$ cat config.mk
export PLATFORM = asap7
export DESIGN_NAME = response_arbiter
export DESIGN_NICKNAME = d
export VERILOG_FILES = /design/src/rtl/response_arbiter.sv
export SDC_FILE = /design/constraint.sdc
export NUM_CORES = 1
export LEC_CHECK = 0
export ABC_AREA = 1
export BUFFER_PORTS_ARGS = -buffer_cell BUFx2_ASAP7_75t_R
export CELL_PAD_IN_SITES_DETAIL_PLACEMENT = 2
export CELL_PAD_IN_SITES_GLOBAL_PLACEMENT = 2
export CORE_UTILIZATION = 38
export CORNER = BC
export CTS_BUF_LIST = BUFx16f_ASAP7_75t_R
export CTS_CLUSTER_DIAMETER = 50
export DETAILED_ROUTE_END_ITERATION = 12
export PLACE_DENSITY_LB_ADDON = 0.1
export RECOVER_POWER = 100
export SETUP_SLACK_MARGIN = 10.0
export SLEW_MARGIN = 0
export SYNTH_ARGS = -nofsm -noshare
export SYNTH_HDL_FRONTEND = slang
export SYNTH_SLANG_ARGS = --single-unit
export TNS_END_PERCENT = 30
$ cat constraint.sdc
# times in ps, capacitances in fF
create_clock -name clk -period 310 [get_ports clk]
set_input_delay 62 -clock clk [delete_from_list [all_inputs] [get_ports clk]]
set_output_delay 62 -clock clk [all_outputs]
set_load 2 [all_outputs]
$ cat src/rtl/response_arbiter.sv
// response_arbiter: round-robin merge of ASC/STL response bytes into one UART byte stream.
// Define RESPONSE_ARBITER_TAG_EN to prefix every burst with a source tag byte ('a' / 's').
module response_arbiter #(
   parameter int MAX_BURST   = 64,
   parameter int IDLE_CYCLES = 16
) (
   input  logic       clk,
   input  logic       reset,
   input  logic       asc_valid,
   output logic       asc_ready,
   input  logic [7:0] asc_data,
   input  logic       stl_valid,
   output logic       stl_ready,
   input  logic [7:0] stl_data,
   output logic       out_valid,
   input  logic       out_ready,
   output logic [7:0] out_data,
   output logic [1:0] grant
);

`ifdef RESPONSE_ARBITER_TAG_EN
   typedef enum logic [1:0] {IDLE, TAG, PASS} state_t;
`else
   typedef enum logic [1:0] {IDLE, PASS} state_t;
`endif

   localparam logic [7:0] MAX_B  = 8'(MAX_BURST);
   localparam logic [7:0] IDLE_C = 8'(IDLE_CYCLES);

   state_t     state, state_nxt;
   logic       gnt_stl, gnt_stl_nxt;    // granted source, 1 = STL
   logic       last_stl, last_stl_nxt;  // source that owned the previous burst
   logic [7:0] byte_cnt, byte_cnt_nxt;
   logic [7:0] idle_cnt, idle_cnt_nxt;
   logic       loadable, load, src_valid, xfer;
   logic [7:0] src_data, load_data;

   assign loadable  = !out_valid || out_ready;
   assign src_valid = gnt_stl ? stl_valid : asc_valid;
   assign src_data  = gnt_stl ? stl_data : asc_data;

   always_comb begin
      state_nxt    = state;
      gnt_stl_nxt  = gnt_stl;
      last_stl_nxt = last_stl;
      byte_cnt_nxt = byte_cnt;
      idle_cnt_nxt = idle_cnt;
      load         = 1'b0;
      load_data    = src_data;
      xfer         = 1'b0;
      asc_ready    = 1'b0;
      stl_ready    = 1'b0;
      grant        = 2'b00;
      case (state)
         IDLE: begin
            if (asc_valid || stl_valid) begin
               // on a tie, the source that did not own the last burst wins
               gnt_stl_nxt  = (asc_valid && stl_valid) ? !last_stl : stl_valid;
               byte_cnt_nxt = '0;
               idle_cnt_nxt = '0;
`ifdef RESPONSE_ARBITER_TAG_EN
               state_nxt    = TAG;
`else
               state_nxt    = PASS;
`endif
            end
         end
`ifdef RESPONSE_ARBITER_TAG_EN
         TAG: begin
            grant = gnt_stl ? 2'b10 : 2'b01;
            if (loadable) begin
               load      = 1'b1;
               load_data = gnt_stl ? 8'h73 : 8'h61;
               state_nxt = PASS;
            end
         end
`endif
         PASS: begin
            grant     = gnt_stl ? 2'b10 : 2'b01;
            asc_ready = !gnt_stl && loadable;
            stl_ready = gnt_stl && loadable;
            xfer      = src_valid && loadable;
            load      = xfer;
            if (xfer) begin
               byte_cnt_nxt = byte_cnt + 8'd1;
               idle_cnt_nxt = '0;
            end else begin
               idle_cnt_nxt = idle_cnt + 8'd1;
            end
            // end test uses next counts so the final byte is still forwarded
            if (byte_cnt_nxt == MAX_B || idle_cnt_nxt == IDLE_C) begin
               state_nxt    = IDLE;
               last_stl_nxt = gnt_stl;
            end
         end
         default: state_nxt = IDLE;
      endcase
   end

   always_ff @(posedge clk) begin
      if (reset) begin
         state     <= IDLE;
         gnt_stl   <= 1'b0;
         last_stl  <= 1'b1;
         byte_cnt  <= '0;
         idle_cnt  <= '0;
         out_valid <= 1'b0;
         out_data  <= 8'h00;
      end else begin
         state    <= state_nxt;
         gnt_stl  <= gnt_stl_nxt;
         last_stl <= last_stl_nxt;
         byte_cnt <= byte_cnt_nxt;
         idle_cnt <= idle_cnt_nxt;
         if (loadable) begin
            out_valid <= load;
            if (load) out_data <= load_data;
         end
      end
   end

endmodule

$ cat asap7_excerpts/config.mk
# Excerpt of asap7/config.mk
# The design's config.mk overrides what is set with ?=.
export DONT_USE_CELLS          = *x1p*_ASAP7* *xp*_ASAP7*
export DONT_USE_CELLS          += SDF* ICG*
export PLACE_DENSITY ?= 0.60
export MIN_ROUTING_LAYER       ?= M2
export MIN_CLK_ROUTING_LAYER   ?= M4
export MAX_ROUTING_LAYER       ?= M7
$ cat asap7_excerpts/tech.lef
# Excerpt of asap7/lef/asap7_tech_1x_201209.lef
LAYER M2
  TYPE ROUTING ;
  DIRECTION HORIZONTAL ;
  WIDTH 0.018 ;
  PITCH 0.045 0.036 ;
END M2
LAYER M3
  TYPE ROUTING ;
  DIRECTION VERTICAL ;
  PITCH 0.036 ;
  WIDTH 0.018 ;
END M3
LAYER M4
  TYPE ROUTING ;
  DIRECTION HORIZONTAL ;
  PITCH 0.048 ;
  WIDTH 0.024 ;
END M4
LAYER M5
  TYPE ROUTING ;
  DIRECTION VERTICAL ;
  PITCH 0.048 ;
  WIDTH 0.024 ;
END M5
LAYER M6
  TYPE ROUTING ;
  DIRECTION HORIZONTAL ;
  PITCH 0.064 ;
  WIDTH 0.032 ;
END M6
LAYER M7
  TYPE ROUTING ;
  DIRECTION VERTICAL ;
  PITCH 0.064 ;
  WIDTH 0.032 ;
  TYPE ROUTING ;
  DIRECTION VERTICAL ;
END M7
# Excerpt of asap7/lef/asap7sc7p5t_28_R_1x_220121a.lef
SITE asap7sc7p5t
  CLASS CORE ;
  SIZE 0.054 BY 0.270 ;
END asap7sc7p5t
$ cat asap7_excerpts/setRC.tcl
# Excerpt of asap7/setRC.tcl
# kohm/um and fF/um, for estimates until the routed wires are extracted.
set_layer_rc -layer M2 -resistance 4.62311E-02 -capacitance 1.84542E-01
set_layer_rc -layer M3 -resistance 3.63251E-02 -capacitance 1.53955E-01
set_layer_rc -layer M4 -resistance 2.03083E-02 -capacitance 1.89434E-01
set_layer_rc -layer M5 -resistance 1.93005E-02 -capacitance 1.71593E-01
set_layer_rc -layer M6 -resistance 1.18619E-02 -capacitance 1.76146E-01
set_layer_rc -layer M7 -resistance 1.25311E-02 -capacitance 1.47030E-01
set_wire_rc -signal -resistance 3.23151E-02 -capacitance 1.73323E-01
set_wire_rc -clock -resistance 5.13971E-02 -capacitance 1.44549E-01
$ cat asap7_excerpts/cells.lib
/* Excerpt of the cell library that the flow read, with its values unchanged. Cells: for some kinds
   of gate, the type with the most instances after synthesis of run 1. It also covers part of the
   worst setup path after layout of run 1. Some of that path's arcs have their delay table, with
   only the index points near the path's slews and loads. The other tables are samples, cut to their
   first index points. All files have the units and conditions of the first. Everything else is left
   out. */
/* asap7/lib/NLDM/asap7sc7p5t_INVBUF_RVT_FF_nldm_220122.lib.gz */
library (asap7sc7p5t_INVBUF_RVT_FF_nldm_211120) {
  delay_model : table_lookup;
  capacitive_load_unit (1,ff);
  leakage_power_unit : "1pW";
  time_unit : "1ps";
  voltage_unit : "1V";
  nom_temperature : 0;
  nom_voltage : 0.77;
  operating_conditions (PVT_0P77V_0C) {
    process : 1;
    temperature : 0;
    voltage : 0.77;
  }
  lu_table_template (delay_template_7x7_x1) {
    variable_1 : input_net_transition;
    variable_2 : total_output_net_capacitance;
  }
  cell (BUFx2_ASAP7_75t_R) {
    area : 0.0729;
    pin (Y) {
      direction : output;
      function : "A";
      max_capacitance : 92.16;
      timing () {
        related_pin : "A";
        timing_sense : positive_unate;
        timing_type : combinational;
        cell_fall (delay_template_7x7_x1) {
          index_1 ("5, 10, 20");
          index_2 ("5.76, 11.52");
          values ( \
            "19.421, 26.363", \
            "21.0313, 27.9712", \
            "24.1683, 31.066" \
          );
        }
      }
    }
    pin (A) {
      direction : input;
      capacitance : 0.577042;
      rise_capacitance : 0.577042;
      fall_capacitance : 0.576706;
    }
  }
  cell (INVx1_ASAP7_75t_R) {
    area : 0.04374;
    leakage_power () {
      value : 32.6162;
    }
    pin (Y) {
      direction : output;
      function : "!A";
      max_capacitance : 46.08;
    }
    pin (A) {
      direction : input;
      capacitance : 0.683716;
      rise_capacitance : 0.683678;
      fall_capacitance : 0.683716;
    }
  }
}
/* asap7/lib/NLDM/asap7sc7p5t_OA_RVT_FF_nldm_211120.lib.gz */
library (asap7sc7p5t_OA_RVT_FF_nldm_211120) {
  lu_table_template (delay_template_7x7_x1) {
    variable_1 : input_net_transition;
    variable_2 : total_output_net_capacitance;
  }
  cell (OAI21x1_ASAP7_75t_R) {
    area : 0.11664;
    pin (Y) {
      direction : output;
      function : "(!A1 * !A2) + (!B)";
      max_capacitance : 46.08;
      timing () {
        related_pin : "A1";
        timing_sense : negative_unate;
        timing_type : combinational;
        cell_rise (delay_template_7x7_x1) {
          index_1 ("5, 10");
          index_2 ("2.88, 5.76, 11.52");
          values ( \
            "13.247, 20.5936, 35.1885", \
            "14.7337, 22.0504, 36.7651" \
          );
        }
      }
    }
    pin (A1) {
      direction : input;
      capacitance : 1.23921;
      rise_capacitance : 1.23921;
      fall_capacitance : 1.22492;
    }
    pin (A2) {
      direction : input;
      capacitance : 1.07892;
      rise_capacitance : 1.07761;
      fall_capacitance : 1.07892;
    }
    pin (B) {
      direction : input;
      capacitance : 1.37889;
      rise_capacitance : 1.37827;
      fall_capacitance : 1.37889;
    }
  }
}
/* asap7/lib/NLDM/asap7sc7p5t_SIMPLE_RVT_FF_nldm_211120.lib.gz */
library (asap7sc7p5t_SIMPLE_RVT_FF_nldm_250407) {
  lu_table_template (delay_template_7x7) {
    variable_1 : input_net_transition;
    variable_2 : total_output_net_capacitance;
  }
  cell (AND2x2_ASAP7_75t_R) {
    area : 0.08748;
    cell_leakage_power : 91.3895;
    leakage_power () {
      value : 91.3895;
    }
    pin (Y) {
      direction : output;
      function : "(A * B)";
      max_capacitance : 92.16;
      timing () {
        related_pin : "A";
        timing_sense : positive_unate;
        timing_type : combinational;
        cell_fall (delay_template_7x7) {
          index_1 ("10, 20, 40");
          index_2 ("1.44, 2.88");
          values ( \
            "16.4898, 18.7461", \
            "19.8157, 22.0731", \
            "25.0816, 27.4386" \
          );
        }
      }
    }
    pin (A) {
      direction : input;
      capacitance : 0.565527;
      rise_capacitance : 0.565527;
      fall_capacitance : 0.554236;
    }
    pin (B) {
      direction : input;
      capacitance : 0.577011;
      rise_capacitance : 0.576139;
      fall_capacitance : 0.577011;
    }
  }
  cell (NAND2x1_ASAP7_75t_R) {
    area : 0.08748;
    cell_leakage_power : 73.0228;
    leakage_power () {
      value : 73.0228;
    }
    pin (Y) {
      direction : output;
      function : "(!A) + (!B)";
      max_capacitance : 46.08;
      timing () {
        related_pin : "B";
        timing_sense : negative_unate;
        timing_type : combinational;
        cell_rise (delay_template_7x7) {
          index_1 ("80, 160");
          index_2 ("0.72, 1.44");
          values ( \
            "18.2496, 23.0692", \
            "25.8527, 32.0535" \
          );
        }
      }
    }
    pin (A) {
      direction : input;
      capacitance : 1.07898;
      rise_capacitance : 1.07898;
      fall_capacitance : 1.04531;
    }
    pin (B) {
      direction : input;
      capacitance : 1.08055;
      rise_capacitance : 1.07894;
      fall_capacitance : 1.08055;
    }
  }
  cell (NOR2x1_ASAP7_75t_R) {
    area : 0.08748;
    pin (Y) {
      direction : output;
      function : "(!A * !B)";
      max_capacitance : 46.08;
      timing () {
        related_pin : "B";
        timing_sense : negative_unate;
        timing_type : combinational;
        cell_fall (delay_template_7x7) {
          index_1 ("40, 80");
          index_2 ("11.52, 23.04");
          values ( \
            "42.3803, 69.1332", \
            "54.4579, 82.1005" \
          );
        }
      }
    }
    pin (A) {
      direction : input;
      capacitance : 1.08944;
      rise_capacitance : 1.05275;
      fall_capacitance : 1.08944;
    }
    pin (B) {
      direction : input;
      capacitance : 1.10419;
      rise_capacitance : 1.10419;
      fall_capacitance : 1.10223;
    }
  }
}
/* asap7/lib/NLDM/asap7sc7p5t_SEQ_RVT_FF_nldm_220123.lib */
library (asap7sc7p5t_SEQ_RVT_FF_nldm_220123) {
  lu_table_template (delay_template_7x7) {
    variable_1 : input_net_transition;
    variable_2 : total_output_net_capacitance;
  }
  power_lut_template (passive_power_template_7x1) {
    variable_1 : input_transition_time;
  }
  cell (DFFHQNx1_ASAP7_75t_R) {
    area : 0.2916;
    leakage_power () {
      value : 150.698;
    }
    pin (QN) {
      direction : output;
      function : "IQN";
      max_capacitance : 46.08;
      timing () {
        related_pin : "CLK";
        timing_sense : non_unate;
        timing_type : rising_edge;
        cell_fall (delay_template_7x7) {
          index_1 ("10, 20");
          index_2 ("0.72, 1.44");
          values ( \
            "33.746, 37.3171", \
            "36.461, 40.0331" \
          );
        }
      }
    }
    pin (CLK) {
      direction : input;
      capacitance : 0.52201;
      rise_capacitance : 0.517449;
      fall_capacitance : 0.52201;
      internal_power () {
        when : "(!D * !QN)";
        fall_power (passive_power_template_7x1) {
          index_1 ("5, 10");
          values ( \
            "0.729938, 0.724046" \
          );
        }
      }
    }
    pin (D) {
      direction : input;
      capacitance : 0.62135;
      rise_capacitance : 0.62135;
      fall_capacitance : 0.619256;
    }
    ff (IQN,IQNN) {
      clocked_on : "CLK";
      next_state : "!D";
    }
  }
}
### Word-level counts from Yosys, hierarchy flattened

Cells that the tools add are included.

| word-level totals | value |
|---|---|
| bits in writable memories | 0 |
| latch bits | 0 |
| memory bits (read-only) | 0 |
| input bits | 21 |
| memories kept | 0 |
| register bits | 29 |

| cells by class | value |
|---|---|
| bitwise logic cells | 0 |
| magnitude comparators | 0 |
| shifts and indexed selects | 0 |
| eq/ne operators | 5 |
| multipliers | 0 |
| multiplexer cells | 18 |
| add/sub/neg operators | 2 |
| divide/modulo/power cells | 0 |
| reduce and logical (&&, ||, !) cells | 17 |

Operator list:

| cell | count |
|---|---|
| two-way mux 8 bit | 6 |
| case mux 8 bit (2 select lines) | 2 |
| adder 8 x 1 -> 8 bit (second input constant) | 2 |
| AND reduction 2 bit | 5 |
| == test 8 x 5 -> 1 bit (second input constant) | 1 |
| == test 8 x 7 -> 1 bit (second input constant) | 1 |
| two-way mux 2 bit | 4 |
| two-way mux 1 bit | 5 |
| logical AND 1 bit | 4 |
| inequality test 2 bit (second input constant) | 2 |
| case mux 2 bit (2 select lines) | 1 |
| zero test 1 bit | 3 |
| logical OR 1 bit | 3 |
| == test 2 x 1 -> 1 bit (second input constant) | 1 |
| zero test 2 bit | 1 |
| nonzero test 2 bit | 1 |

### Longest topological paths before layout

Gate-level depths: netlist of run 1.

| logic depth | value |
|---|---|
| word-level depth | 9 |
| gate-level depth with buffers | 12 |
| gate-level depth less buffers | 11 |

### Worst setup path after synthesis of run 1

OpenSTA, ideal clock, no wires.

| timing path | value |
|---|---|
| path type | input port to flip-flop |
| start point | input port out_ready |
| end point | register last_stl |
| arrival time | 199.8 ps |
| setup slack | 94.8 ps |
| setup time | 15.4 ps |
| stages | 11 |
| path buffers | 1 |
| cells stage by stage | NOR2x1 > AOI21x1 > BUFx3 > NAND2x1 > NAND2x1 > INVx1 > OAI21x1 > NOR2x1 > AOI21x1 > OAI21x1 > NAND2x2 |

| on the way | value |
|---|---|
| longest elaborated chain between the ends | 7 |
| elaborated cells between the ends (all ways) | 10 |

RTL lines:

| element | RTL line | RTL |
|---|---|---|
| from (decl) | 16 | `input logic out_ready,` |
| logical OR 1 bit (*) | 38 | `assign loadable = !out_valid \|\| out_ready;` |
| logical AND 1 bit (*) | 82 | `xfer = src_valid && loadable;` |
| two-way mux 8 bit | 84 | `if (xfer) begin` |
| two-way mux 8 bit | 54 | `case (state)` |
| == test 8 x 7 -> 1 bit or == test 8 x 5 -> 1 bit (tied branches) | 91 | `if (byte_cnt_nxt == MAX_B \|\| idle_cnt_nxt == IDLE_C) begin` |
| logical OR 1 bit (*) | 91 |  |
| AND reduction 2 bit (no line) (*) | -- |  |
| to (signal assigned) | 112 | `last_stl <= last_stl_nxt;` |
| to (decl) | 32 | `logic last_stl, last_stl_nxt;` |

Mark *: on every way between the ends. The rest lies on a longest branch, timed or not. The select of a mux whose other input is x is not followed.
A chain may end at the register's enable or synchronous reset.

### Worst setup path after layout of run 1

| timing path | value |
|---|---|
| start point | register gnt_stl |
| end point | register out_data[6] |

| on the way | value |
|---|---|
| longest elaborated chain between the ends | 4 |
| elaborated cells between the ends (all ways) | 5 |

RTL lines:

| element | RTL line | RTL |
|---|---|---|
| from (decl) | 31 | `logic gnt_stl, gnt_stl_nxt;` |
| from (signal assigned) | 111 | `gnt_stl <= gnt_stl_nxt;` |
| two-way mux 1 bit | 39 | `assign src_valid = gnt_stl ? stl_valid : asc_valid;` |
| logical AND 1 bit | 82 |  |
| two-way mux 1 bit | 54 |  |
| AND reduction 2 bit (no line) | -- |  |
| to (signal assigned) | 117 | `if (load) out_data <= load_data;` |
| to (decl) | 17 | `output logic [7:0] out_data,` |

Parallel ways exist; a longest one is shown, timed or not.

### Use of the excerpt's cells after synthesis of run 1

Instances and area:

| cell type | count | total area (sq um) |
|---|---|---|
| INVx1 | 39 | 1.706 |
| NAND2x1 | 30 | 2.624 |
| DFFHQNx1 | 28 | 8.165 |
| AND2x2 | 23 | 2.012 |
| NOR2x1 | 20 | 1.750 |
| OAI21x1 | 10 | 1.166 |
| BUFx2 | 5 | 0.364 |
| types not in the excerpt (19) | 79 | 9.360 |
| total | 234 | 27.148 |

### Cell delays on the worst setup path of the routed design of run 1

Extracted parasitics: loads include the wires, and delays are computed at the effective capacitance, not at the whole load.

| launch | value |
|---|---|
| path type | flip-flop to flip-flop |
| launch clock arrival | 29.2 ps |

Arcs:

| cell type | arc | transitions | input wire delay (ps) | slew at the input (ps) | fanout | output load (fF) | arc delay (ps) |
|---|---|---|---|---|---|---|---|
| DFFHQNx1 | CLK->QN | rise->fall | 0.0 | 10.3 | 2 | 1.43 | 37.3 |
| BUFx2 | A->Y | fall->fall | 0.1 | 17.3 | 12 | 11.37 | 29.4 |
| AND2x2 | A->Y | fall->fall | 0.4 | 33.0 | 1 | 1.26 | 22.9 |
| OAI21x1 | A1->Y | fall->rise | 0.1 | 7.5 | 9 | 11.23 | 34.3 |
| NOR2x1 | B->Y | rise->fall | 1.3 | 73.1 | 17 | 16.29 | 62.3 |
| NAND2x1 | B->Y | fall->rise | 3.2 | 101.2 | 1 | 0.59 | 19.3 |
| OA211x2 | B->Y | rise->rise | 0.1 | 21.0 | 1 | 0.67 | 21.8 |

| end of the path | value |
|---|---|
| arrival time | 261.7 ps |
| required time | 332.2 ps |
| setup slack | 70.4 ps |

==> flow_summary.ini, run 1 <==
[critical_path]
cp_max_fo = 17
regToRegSetupSlack_ps = 70
cp.arrival_ps = 262
setup.worst_path.start_class = flop
critical_path.endpoint_type = flop
critical_path_class = flop to flop
crit_path_start = gnt_stl$_SDFFE_PP0P_
rr_startpoint = gnt_stl$_SDFFE_PP0P_
r2r_worst_path_depth = 6
crit_required_ps = 332
worst_r2r_endpoint = out_data[6]$_SDFFE_PP0P_

[logic_synthesis]
synth_adder_area_share = 0
synth_cell_type_count = 26
post_synth_top_area_cell = DFFHQNx1
syn_inst = 234
synth_top_area_share = 0.3008
ys_ff_latch = 28
post_synth_instance_area_um2 = 27.15
synth-warning-count = 1
synth_compound_area_frac = 0.2535
post_synth.cell_area_avg_um2 = 0.1160
seq_area_frac_synth = 0.3008
synth-xor-area-share = 0.02954
synth_comb_area_leader = simple AND/OR/NAND/NOR gates
postSynthNetCount = 255
synthSimpleGateAreaFrac = 0.3153
post_synth_main_area_contributors = DFFHQNx1 (30%), NAND2x1 (9.7%), AND2x2 (7.4%), NOR2x1 (6.4%), INVx1 (6.3%)

[worst_hold_path]
hold_start = reset
hold_depth = 2
worstHoldEndpoint = idle_cnt[6]$_SDFFE_PP0P_
timing.hold.worst.class = input pin to flop

[layout]
fillerInstances = 518
area.growth.synth_to_final_pct = 17.24
num_antenna_cells = 0
fin_util = 0.4514
finalInstanceArea_um2 = 31.83
final_net_count = 288
post_layout_nonfiller_instances = 328
drive_gt1_frac = 0.3609

[routing]
dr_total_vias = 1976
drt-m2-wl_um = 239
detail_route.wl_per_cell_um = 1.793
drt_first_iter_violations = 35
vias_per_cell = 6.024
route.m3.wl_um = 298
detail_route.wirelength_um = 588
drt_drc = 0
m4RoutedLength_um = 34
detailedRoute.firstPassIterationCount = 2
route.antenna.remaining_nets = 0

[timing]
setup_ws_ps = 70.41
final.hold.worst_slack_ps = 43.46
hold_viol_final = 0
skew_ps = 1.866
rsz0062_at_grt = no
timing.setup.tns_ps = 0
finalCriticalPeriod_ps = 239.6
finalCritPeriodShare = 0.7729
slew_viol_final = 0
maximum_operating_frequency_ghz = 4.174
final-setup-viol-count = 0
slew-limit-headroom = 0.6273
worst_pin_slew_ps = 119.3

[pwr]
power_density_nw_per_um2 = 11250
power.leakage_nw = 19.86
worst_ir_drop_vdd_v = 0.003279
final_total_pwr_mw = 0.3580

[clock_network]
clk-insertion-delay-late_ps = 30
clk_pin_slew_ps = 11
tritoncts.num_buffers = 3
cts_tree = built
h_tree_depth = 1
ctsHoldBuffers = 0
cts_setup_buffers = 0
cts_sinks = 28
clock_path_buffers = 2
postCtsResizedCells = 0
root_buffer = BUFx16f

[placement]
post-dp-hpwl_um = 460
placed_cells_incl_taps = 324
pre_cts_slack_ps = 63.90
dpl_cell_area_um2 = 30.91
port_buffers = 33
gp_routability_congestion = 0.5406

[floorplan]
dieHeight_um = 10.45
pin_count = 34
initial_standard_cell_utilization_of_the_core = 0.3850
core_area_um2 = 70.51
std_cell_rows = 31
die_width_um = 10.45
die_area_um2 = 109.2

[global_routing]
grt_start_max_net_pins = 27
global_route_wire_length_before_repair_um = 970
grt_usage = 0.06884
number_of_global_route_vias_before_repair = 2113
total_global_routing_overflow = 0

[run]
max-cap-violations = 0

[outcome]
status = finished, final reports clean
[cell families after synthesis]
group / after synthesis
compound gates: 59
xor+xnor: 5
buf+inv: 52
flops: 28
simple gates: 90
[cell usage after synthesis, drive strengths merged]
cell type	number
NAND3	5
AOI21	14
NAND2	31
INV	43
OA21	6
OA211	13
AO21	5
OAI21	10
AO32	5
OR4	1
OAI22	3
NOR2	24
AND4	1
DFFHQN	28
AND3	5
AOI211	2
AND2	23
BUF	9
OA22	1
XOR2	5
[per-layer routing]
layer	up-vias	track usage	share of wire
M1	815	-	-
M2	1091	0.1427	0.41
M3	51	0.1496	0.51
M4	19	0.02498	0.058
M5	0	0.01491	0.027
M6	0	0	0
M7	-	0	0
[area by class of cell]
class                           count  area (um^2)  area share
Timing Repair Buffer               37        2.712     0.08520
Clock inverter                      1      0.07290    0.002290
Sequential cell                    28        8.165      0.2565
Tap cell                           62        1.808     0.05680
Inverter                           43        1.925     0.06047
Clock buffer                        3       0.9623     0.03023
Multi-Input combinational cell    154        16.18      0.5085
[flip-flops by register name, indices dropped and copies added (netlist names)]
register   flops
gnt_stl        1
state          1
idle_cnt       8
byte_cnt       8
last_stl       1
out_data       8
out_valid      1
[worst max-delay path: stages, from the launching register on]
cell	delay (ps)
DFFHQNx1	37
BUFx2	29
AND2x2	23
OAI21x1	34
NOR2x1	62
NAND2x1	19
OA211x2	22
[how the worst max path moves through the flow]
stage	to	slack, ps	depth (start not counted)
3_3_place_gp	last_stl$_SDFFE_PP1P_	66	11
5_1_grt	out_data[1]$_SDFFE_PP0P_	58	6
4_1_cts	stl_ready	73	3
2_1_floorplan	last_stl$_SDFFE_PP1P_	95	11
3_5_place_dp	last_stl$_SDFFE_PP1P_	64	12
6_report	out_data[6]$_SDFFE_PP0P_	70	6
[where the power goes]
part | internal (mW) | total, mW | switching, mW
sequential | 0.144 | 0.148 | 0.00437
clock | 0.0903 | 0.144 | 0.0533
combinational | 0.0301 | 0.0663 | 0.0362
[placed cells by master, fill, tap and decap left out]
cell      instances
AND2x2           23
AND3x1            5
AND4x1            1
AO21x1            5
AO32x1            5
AOI211x1          2
AOI21x1          14
BUFx16f           3
BUFx2            36
BUFx3             1
DFFHQNx1         28
INVx1            40
INVx2             3
INVx3             1
NAND2x1          30
NAND2x2           1
NAND3x1           5
NOR2x1           21
NOR2x2            3
OA211x2          13
OA21x2            6
OA22x2            1
OAI21x1          10
OAI22x1           3
OR4x1             1
XOR2x2            5
(Power assumes the default switching activity.)
==> run 2, diff against run 1 <==
- ABC_AREA: 1 -> 0
- CORE_UTILIZATION: 38 -> 35
- clock period: 310 -> 240 ps (I/O delays scaled with it)
==> flow_summary.ini, run 2 <==
[worst_hold_path]
timing.hold.worst.class = input pin to flop

[logic_synthesis]
post_synth_main_area_contributors = DFFHQNx1 (34%), AND2x2 (7.0%), AO21x1 (5.9%), OA211x2 (5.9%), INVx1 (5.3%)
postSynthNetCount = 222
post_synth_top_area_cell = DFFHQNx1
synth_compound_area_frac = 0.2678
ys_dominant_reg_cell = DFFHQNx1
synth_adder_area_share = 0
post_synth.cell_area_avg_um2 = 0.1181
synth_top_area_share = 0.3440
synth-async-reset-ratio = 0
seq_area_frac_synth = 0.3440
syn_inst = 201
synth-xor-area-share = 0.01413
synth-warning-count = 1
synth_cell_type_count = 31
synth_top_cells_by_count = INVx1 (29), DFFHQNx1 (28), AND2x2 (19), AO21x1 (16), NAND2x1 (14)
synthSimpleGateAreaFrac = 0.2764
synth_comb_area_leader = simple AND/OR/NAND/NOR gates
post_synth_instance_area_um2 = 23.74
ys_ff_latch = 28
synthMostInstantiatedCell = INVx1

[placement]
port_buffers = 33
placed_cells_incl_taps = 286
post-dp-hpwl_um = 415.2
gp_routability_congestion = 0.4905
pre_cts_slack_ps = 29.47

[pwr]
worst_ir_drop_vdd_v = 0.006767
power_density_nw_per_um2 = 16140
final_total_pwr_mw = 0.4549
power.leakage_nw = 17.56

[critical_path]
cp_max_fo = 8
worst_path_most_repeated_cell = OR3x1
crit_path_max_incr_delay_ps = 43
critical_path_class = flop to flop
crit_required_ps = 266
critical-path-slowest-cell = DFFHQNx1
critical_path.endpoint_type = flop
setup.worst_path.start_class = flop
family_with_the_most_delay_on_the_worst_path = simple AND/OR/NAND/NOR gates
timing.critical_path.cells = OR2x2 > NAND2x1 > OR3x1 > OR3x1 > OA21x2 > OA211x2
cp.arrival_ps = 221
critPathBufInv = 0

[clock_network]
root_buffer = BUFx16f
clk_pin_slew_ps = 12
h_tree_depth = 1
clock_path_buffers = 2
cts_setup_buffers = 0
ctsHoldBuffers = 0
cts_sinks = 28
clk-insertion-delay-late_ps = 30
postCtsResizedCells = 0
tritoncts.num_buffers = 3
cts_tree = built

[timing]
slew_viol_final = 0
finalCriticalPeriod_ps = 194.7
setup_ws_ps = 45.33
final-setup-viol-count = 0
worst_pin_slew_ps = 58.97
maximum_operating_frequency_ghz = 5.137
hold_viol_final = 0
slew-limit-headroom = 0.8157
timing.setup.tns_ps = 0
skew_ps = 2.691
finalCritPeriodShare = 0.8111
rsz0062_at_grt = no

[floorplan]
die_width_um = 10.24
pin_count = 34
core_area_um2 = 66.48
std_cell_rows = 30
dieHeight_um = 10.24
initial_standard_cell_utilization_of_the_core = 0.3570
die_area_um2 = 104.8

[layout]
post_layout_nonfiller_instances = 290
drive_gt1_frac = 0.3913
num_antenna_cells = 0
final_cell_mix = BUFx2 (36), INVx1 (29), DFFHQNx1 (28), AND2x2 (19), AO21x1 (16)
layout_top_registers = byte_cnt (8), idle_cnt (8), out_data (8)
fin_util = 0.4239
fillerInstances = 458
area.growth.synth_to_final_pct = 18.74
mostFrequentLayoutCell = BUFx2
final_net_count = 252

[global_routing]
total_global_routing_overflow = 0
grt_usage = 0.06634
grt_start_max_net_pins = 18
global_route_wire_length_before_repair_um = 886
number_of_global_route_vias_before_repair = 1883

[routing]
vias_per_cell = 6.283
drt_drc = 0
detail_route.wirelength_um = 540
drt_first_iter_violations = 19
detail_route.wl_per_cell_um = 1.862
dr_total_vias = 1822
detailedRoute.firstPassIterationCount = 2
route.antenna.remaining_nets = 0

[run]
max-cap-violations = 0

[outcome]
status = finished, final reports clean
## run 2: cell count changes after synthesis, sizes merged, moves of 5 or more
cell | previous run | this run
AO21 | 5 | 16
AOI21 | 14 | 6
INV | 43 | 29
NAND2 | 31 | 15
NAND3 | 5 | 0
NOR2 | 24 | 6
OR3 | 0 | 9
OR4 | 1 | 6
XOR2 | 5 | 0
## run 2: final timing paths
check             slack (ps)  cells after the start                     start                  endpoint
setup / recovery          45                      6    out_valid$_SDFFE_PP0P_     last_stl$_SDFFE_PP1P_
hold / removal            34                      2                     reset  idle_cnt[2]$_SDFFE_PP0P_
setup reg to reg          45                      6    out_valid$_SDFFE_PP0P_     last_stl$_SDFFE_PP1P_
hold reg to reg           50                      2  idle_cnt[7]$_SDFFE_PP0P_  idle_cnt[7]$_SDFFE_PP0P_
## run 2: layer usage
layer,routed length [um],global-route usage,part of all wire,vias to the layer above
M5,13,0.01543,0.024,0
M2,225,0.1434,0.42,1001
M6,0,0,0,0
M3,268,0.1460,0.50,62
M4,34,0.01322,0.063,14
M1,-,-,-,745
M7,0,0,0,-
## run 2: layout make-up
type                            count  area, um^2  area share
Sequential cell                    28       8.165      0.2897
Inverter                           29       1.268     0.04501
Tap cell                           60       1.750     0.06208
Clock inverter                      1     0.05832    0.002069
Multi-Input combinational cell    131       13.18      0.4677
Timing Repair Buffer               38       2.799     0.09933
Clock buffer                        3      0.9623     0.03414
## run 2: kinds of logic after synthesis
group,after synthesis
and+or+nand+nor,70
AOI/OAI and AO/OA,59
buffers and inverters,42
DFF,28
xor gates and xnor gates,2
## run 2: per-stage QoR
stage          instance area (um^2)  hold slack (ps)
6_report                      28.18            33.61
5_1_grt                       28.18            33.15
4_1_cts                       28.30            35.05
3_5_place_dp                  27.28            49.32
3_3_place_gp                  27.28            49.22
2_1_floorplan                 23.74            47.29
## run 2: report_power, final
| group | internal (mW) | total (mW) | switching, mW |
|---|---|---|---|
| logic | 0.0400 | 0.0810 | 0.0410 |
| clock network | 0.116 | 0.182 | 0.0665 |
| registers | 0.186 | 0.191 | 0.00571 |
## run 2: worst reg2reg max path: stages, from the launching register on
cell and delay, ps:
DFFHQNx1 43, OR2x2 28, NAND2x1 18, OR3x1 34
OR3x1 27, OA21x2 20, OA211x2 22
==> run 3, diff against run 2 <==
- clock period: 240 -> 183 ps (I/O delays scaled with it)
==> flow_summary.ini, run 3 (synthesis gave the netlist of run 2 again) <==
[global_routing]
grt_start_max_net_pins = 18
global_route_wire_length_before_repair_um = 917
grt_usage = 0.06878
number_of_global_route_vias_before_repair = 2055
total_global_routing_overflow = 0

[timing]
final.hold.worst_slack_ps = 23.39
hold_viol_final = 0
finalCriticalPeriod_ps = 179.3
slew_viol_final = 0
setup_ws_ps = 3.702
rsz0062_at_grt = yes
skew_ps = 1.896
worst_pin_slew_ps = 49.08
final-setup-viol-count = 0
maximum_operating_frequency_ghz = 5.577
finalCritPeriodShare = 0.9798
slew-limit-headroom = 0.8466

[placement]
pre_cts_slack_ps = -6.976
gp_routability_congestion = 0.4955
post-dp-hpwl_um = 436.6
port_buffers = 33

[routing]
drt_drc = 0
dr_total_vias = 1937
detailedRoute.firstPassIterationCount = 2
drt_first_iter_violations = 28
route.antenna.remaining_nets = 0
detail_route.wl_per_cell_um = 1.839
vias_per_cell = 6.228
detail_route.wirelength_um = 572

[critical_path]
critPathBufInv = 2
family_with_the_most_delay_on_the_worst_path = simple AND/OR/NAND/NOR gates
critical_path_class = flop to flop
timing.critical_path.cells = AND2x2 > AOI21x1 > BUFx3 > OR3x1 > BUFx6f > NAND2x1 > OA211x2
r2r_worst_path_depth = 7
rr_startpoint = gnt_stl$_SDFFE_PP0P_
cp_max_fo = 9
critical-path-slowest-cell = DFFHQNx1
path_depth = 7
critical_path.endpoint_type = flop
cp.arrival_ps = 200
crit_path_max_incr_delay_ps = 42
crit_path_start = gnt_stl$_SDFFE_PP0P_
setup.worst_path.start_class = flop
crit_required_ps = 204

[layout]
fillerInstances = 463
area.growth.synth_to_final_pct = 27.89
final_net_count = 273
final_cell_mix = BUFx2 (34), INVx1 (29), DFFHQNx1 (26), BUFx3 (23), AND2x2 (19)
mostFrequentLayoutCell = BUFx2
drive_gt1_frac = 0.4661
num_antenna_cells = 0
layout_top_registers = byte_cnt (8), idle_cnt (8), out_data (8)

[pwr]
power.leakage_nw = 20.79
share_seq_of_total_power = 0.409
power.share.combinational = 0.197
internal_power_mw = 0.4593
worst_ir_drop_vdd_v = 0.006070
power_density_nw_per_um2 = 20210
switching_share = 0.2512
net_sw_power_mw = 0.1541
clockPowerShare = 0.394

[clock_network]
clk-insertion-delay-late_ps = 30
h_tree_depth = 1
cts_sinks = 28
cts_tree = built
ctsHoldBuffers = 0
root_buffer = BUFx16f
tritoncts.num_buffers = 3
clk_pin_slew_ps = 10
clock_path_buffers = 2

[floorplan]
pin_count = 34
std_cell_rows = 30
die_width_um = 10.24
core_area_um2 = 66.48
die_area_um2 = 104.8
dieHeight_um = 10.24
initial_standard_cell_utilization_of_the_core = 0.3570

[run]
max-cap-violations = 0

[outcome]
status = finished, final reports clean

[worst_hold_path]
hold_start = reset
timing.hold.worst.class = input pin to flop
hold_depth = 2
==> run 3: cell types whose count changed in the layout (fill, tap and decap cells not counted), sizes merged <==
| cell | delta |
|---|---|
| BUF | +21 |
==> run 3: final cells by class <==
type | instances | area [um^2] | share of cell area
multi-input cells | 131 | 13.33 | 0.4390
flip-flops and latches | 28 | 8.194 | 0.2699
inverters | 29 | 1.268 | 0.04179
clock inverters | 1 | 0.07290 | 0.002402
well taps | 60 | 1.750 | 0.05764
repair buffers | 59 | 4.782 | 0.1575
clock buffers | 3 | 0.9623 | 0.03170
==> run 3: worst paths after layout <==
kind | endpoint | slack (ps)
hold reg to reg | idle_cnt[7]$_SDFFE_PP0P_ | 52
setup / recovery | out_data[4]$_SDFFE_PP0P_ | 4
setup reg to reg | out_data[4]$_SDFFE_PP0P_ | 4
hold / removal | idle_cnt[5]$_SDFFE_PP0P_ | 23
==> run 3: what timing repair did <==
action / in CTS / in global routing
gates cloned: 0 / 1
setup buffers: 5 / 0
endpoints found under the setup margin: 18 / 21
pin swaps: 4 / 13
gates resized for setup: 5 / 2
==> run 3: through the flow <==
step	cells	setup TNS (ps)	utilization	power (mW)	instance area (um^2)
6_report	311	0	0.4566	0.6134	30.36
5_1_grt	311	-0.06216	0.4566	0.6276	30.36
4_1_cts	310	0	0.4546	0.6143	30.22
3_5_place_dp	301	-50.91	0.4309	0.3745	28.65
3_3_place_gp	301	-29.91	0.4309	0.3720	28.65
2_1_floorplan	201	-2.640	-	0.3414	23.87
==> run 3: power groups by stage <==
stage          combinational, mW  sequential, mW  clock [mW]
4_1_cts                    0.120           0.251       0.243
3_5_place_dp               0.117           0.257           0
5_1_grt                    0.127           0.251       0.250
2_1_floorplan             0.0848           0.257           0
3_3_place_gp               0.115           0.257           0
6_report                   0.121           0.251       0.242
==> run 3: per-layer routing <==
layer | vias up | global-route usage | routed length (um)
M3 | 57 | 0.1596 | 304
M7 | - | 0 | 0
M1 | 787 | - | -
M2 | 1075 | 0.1351 | 220
M6 | 0 | 0 | 0
M5 | 0 | 0.01626 | 14
M4 | 18 | 0.01803 | 32
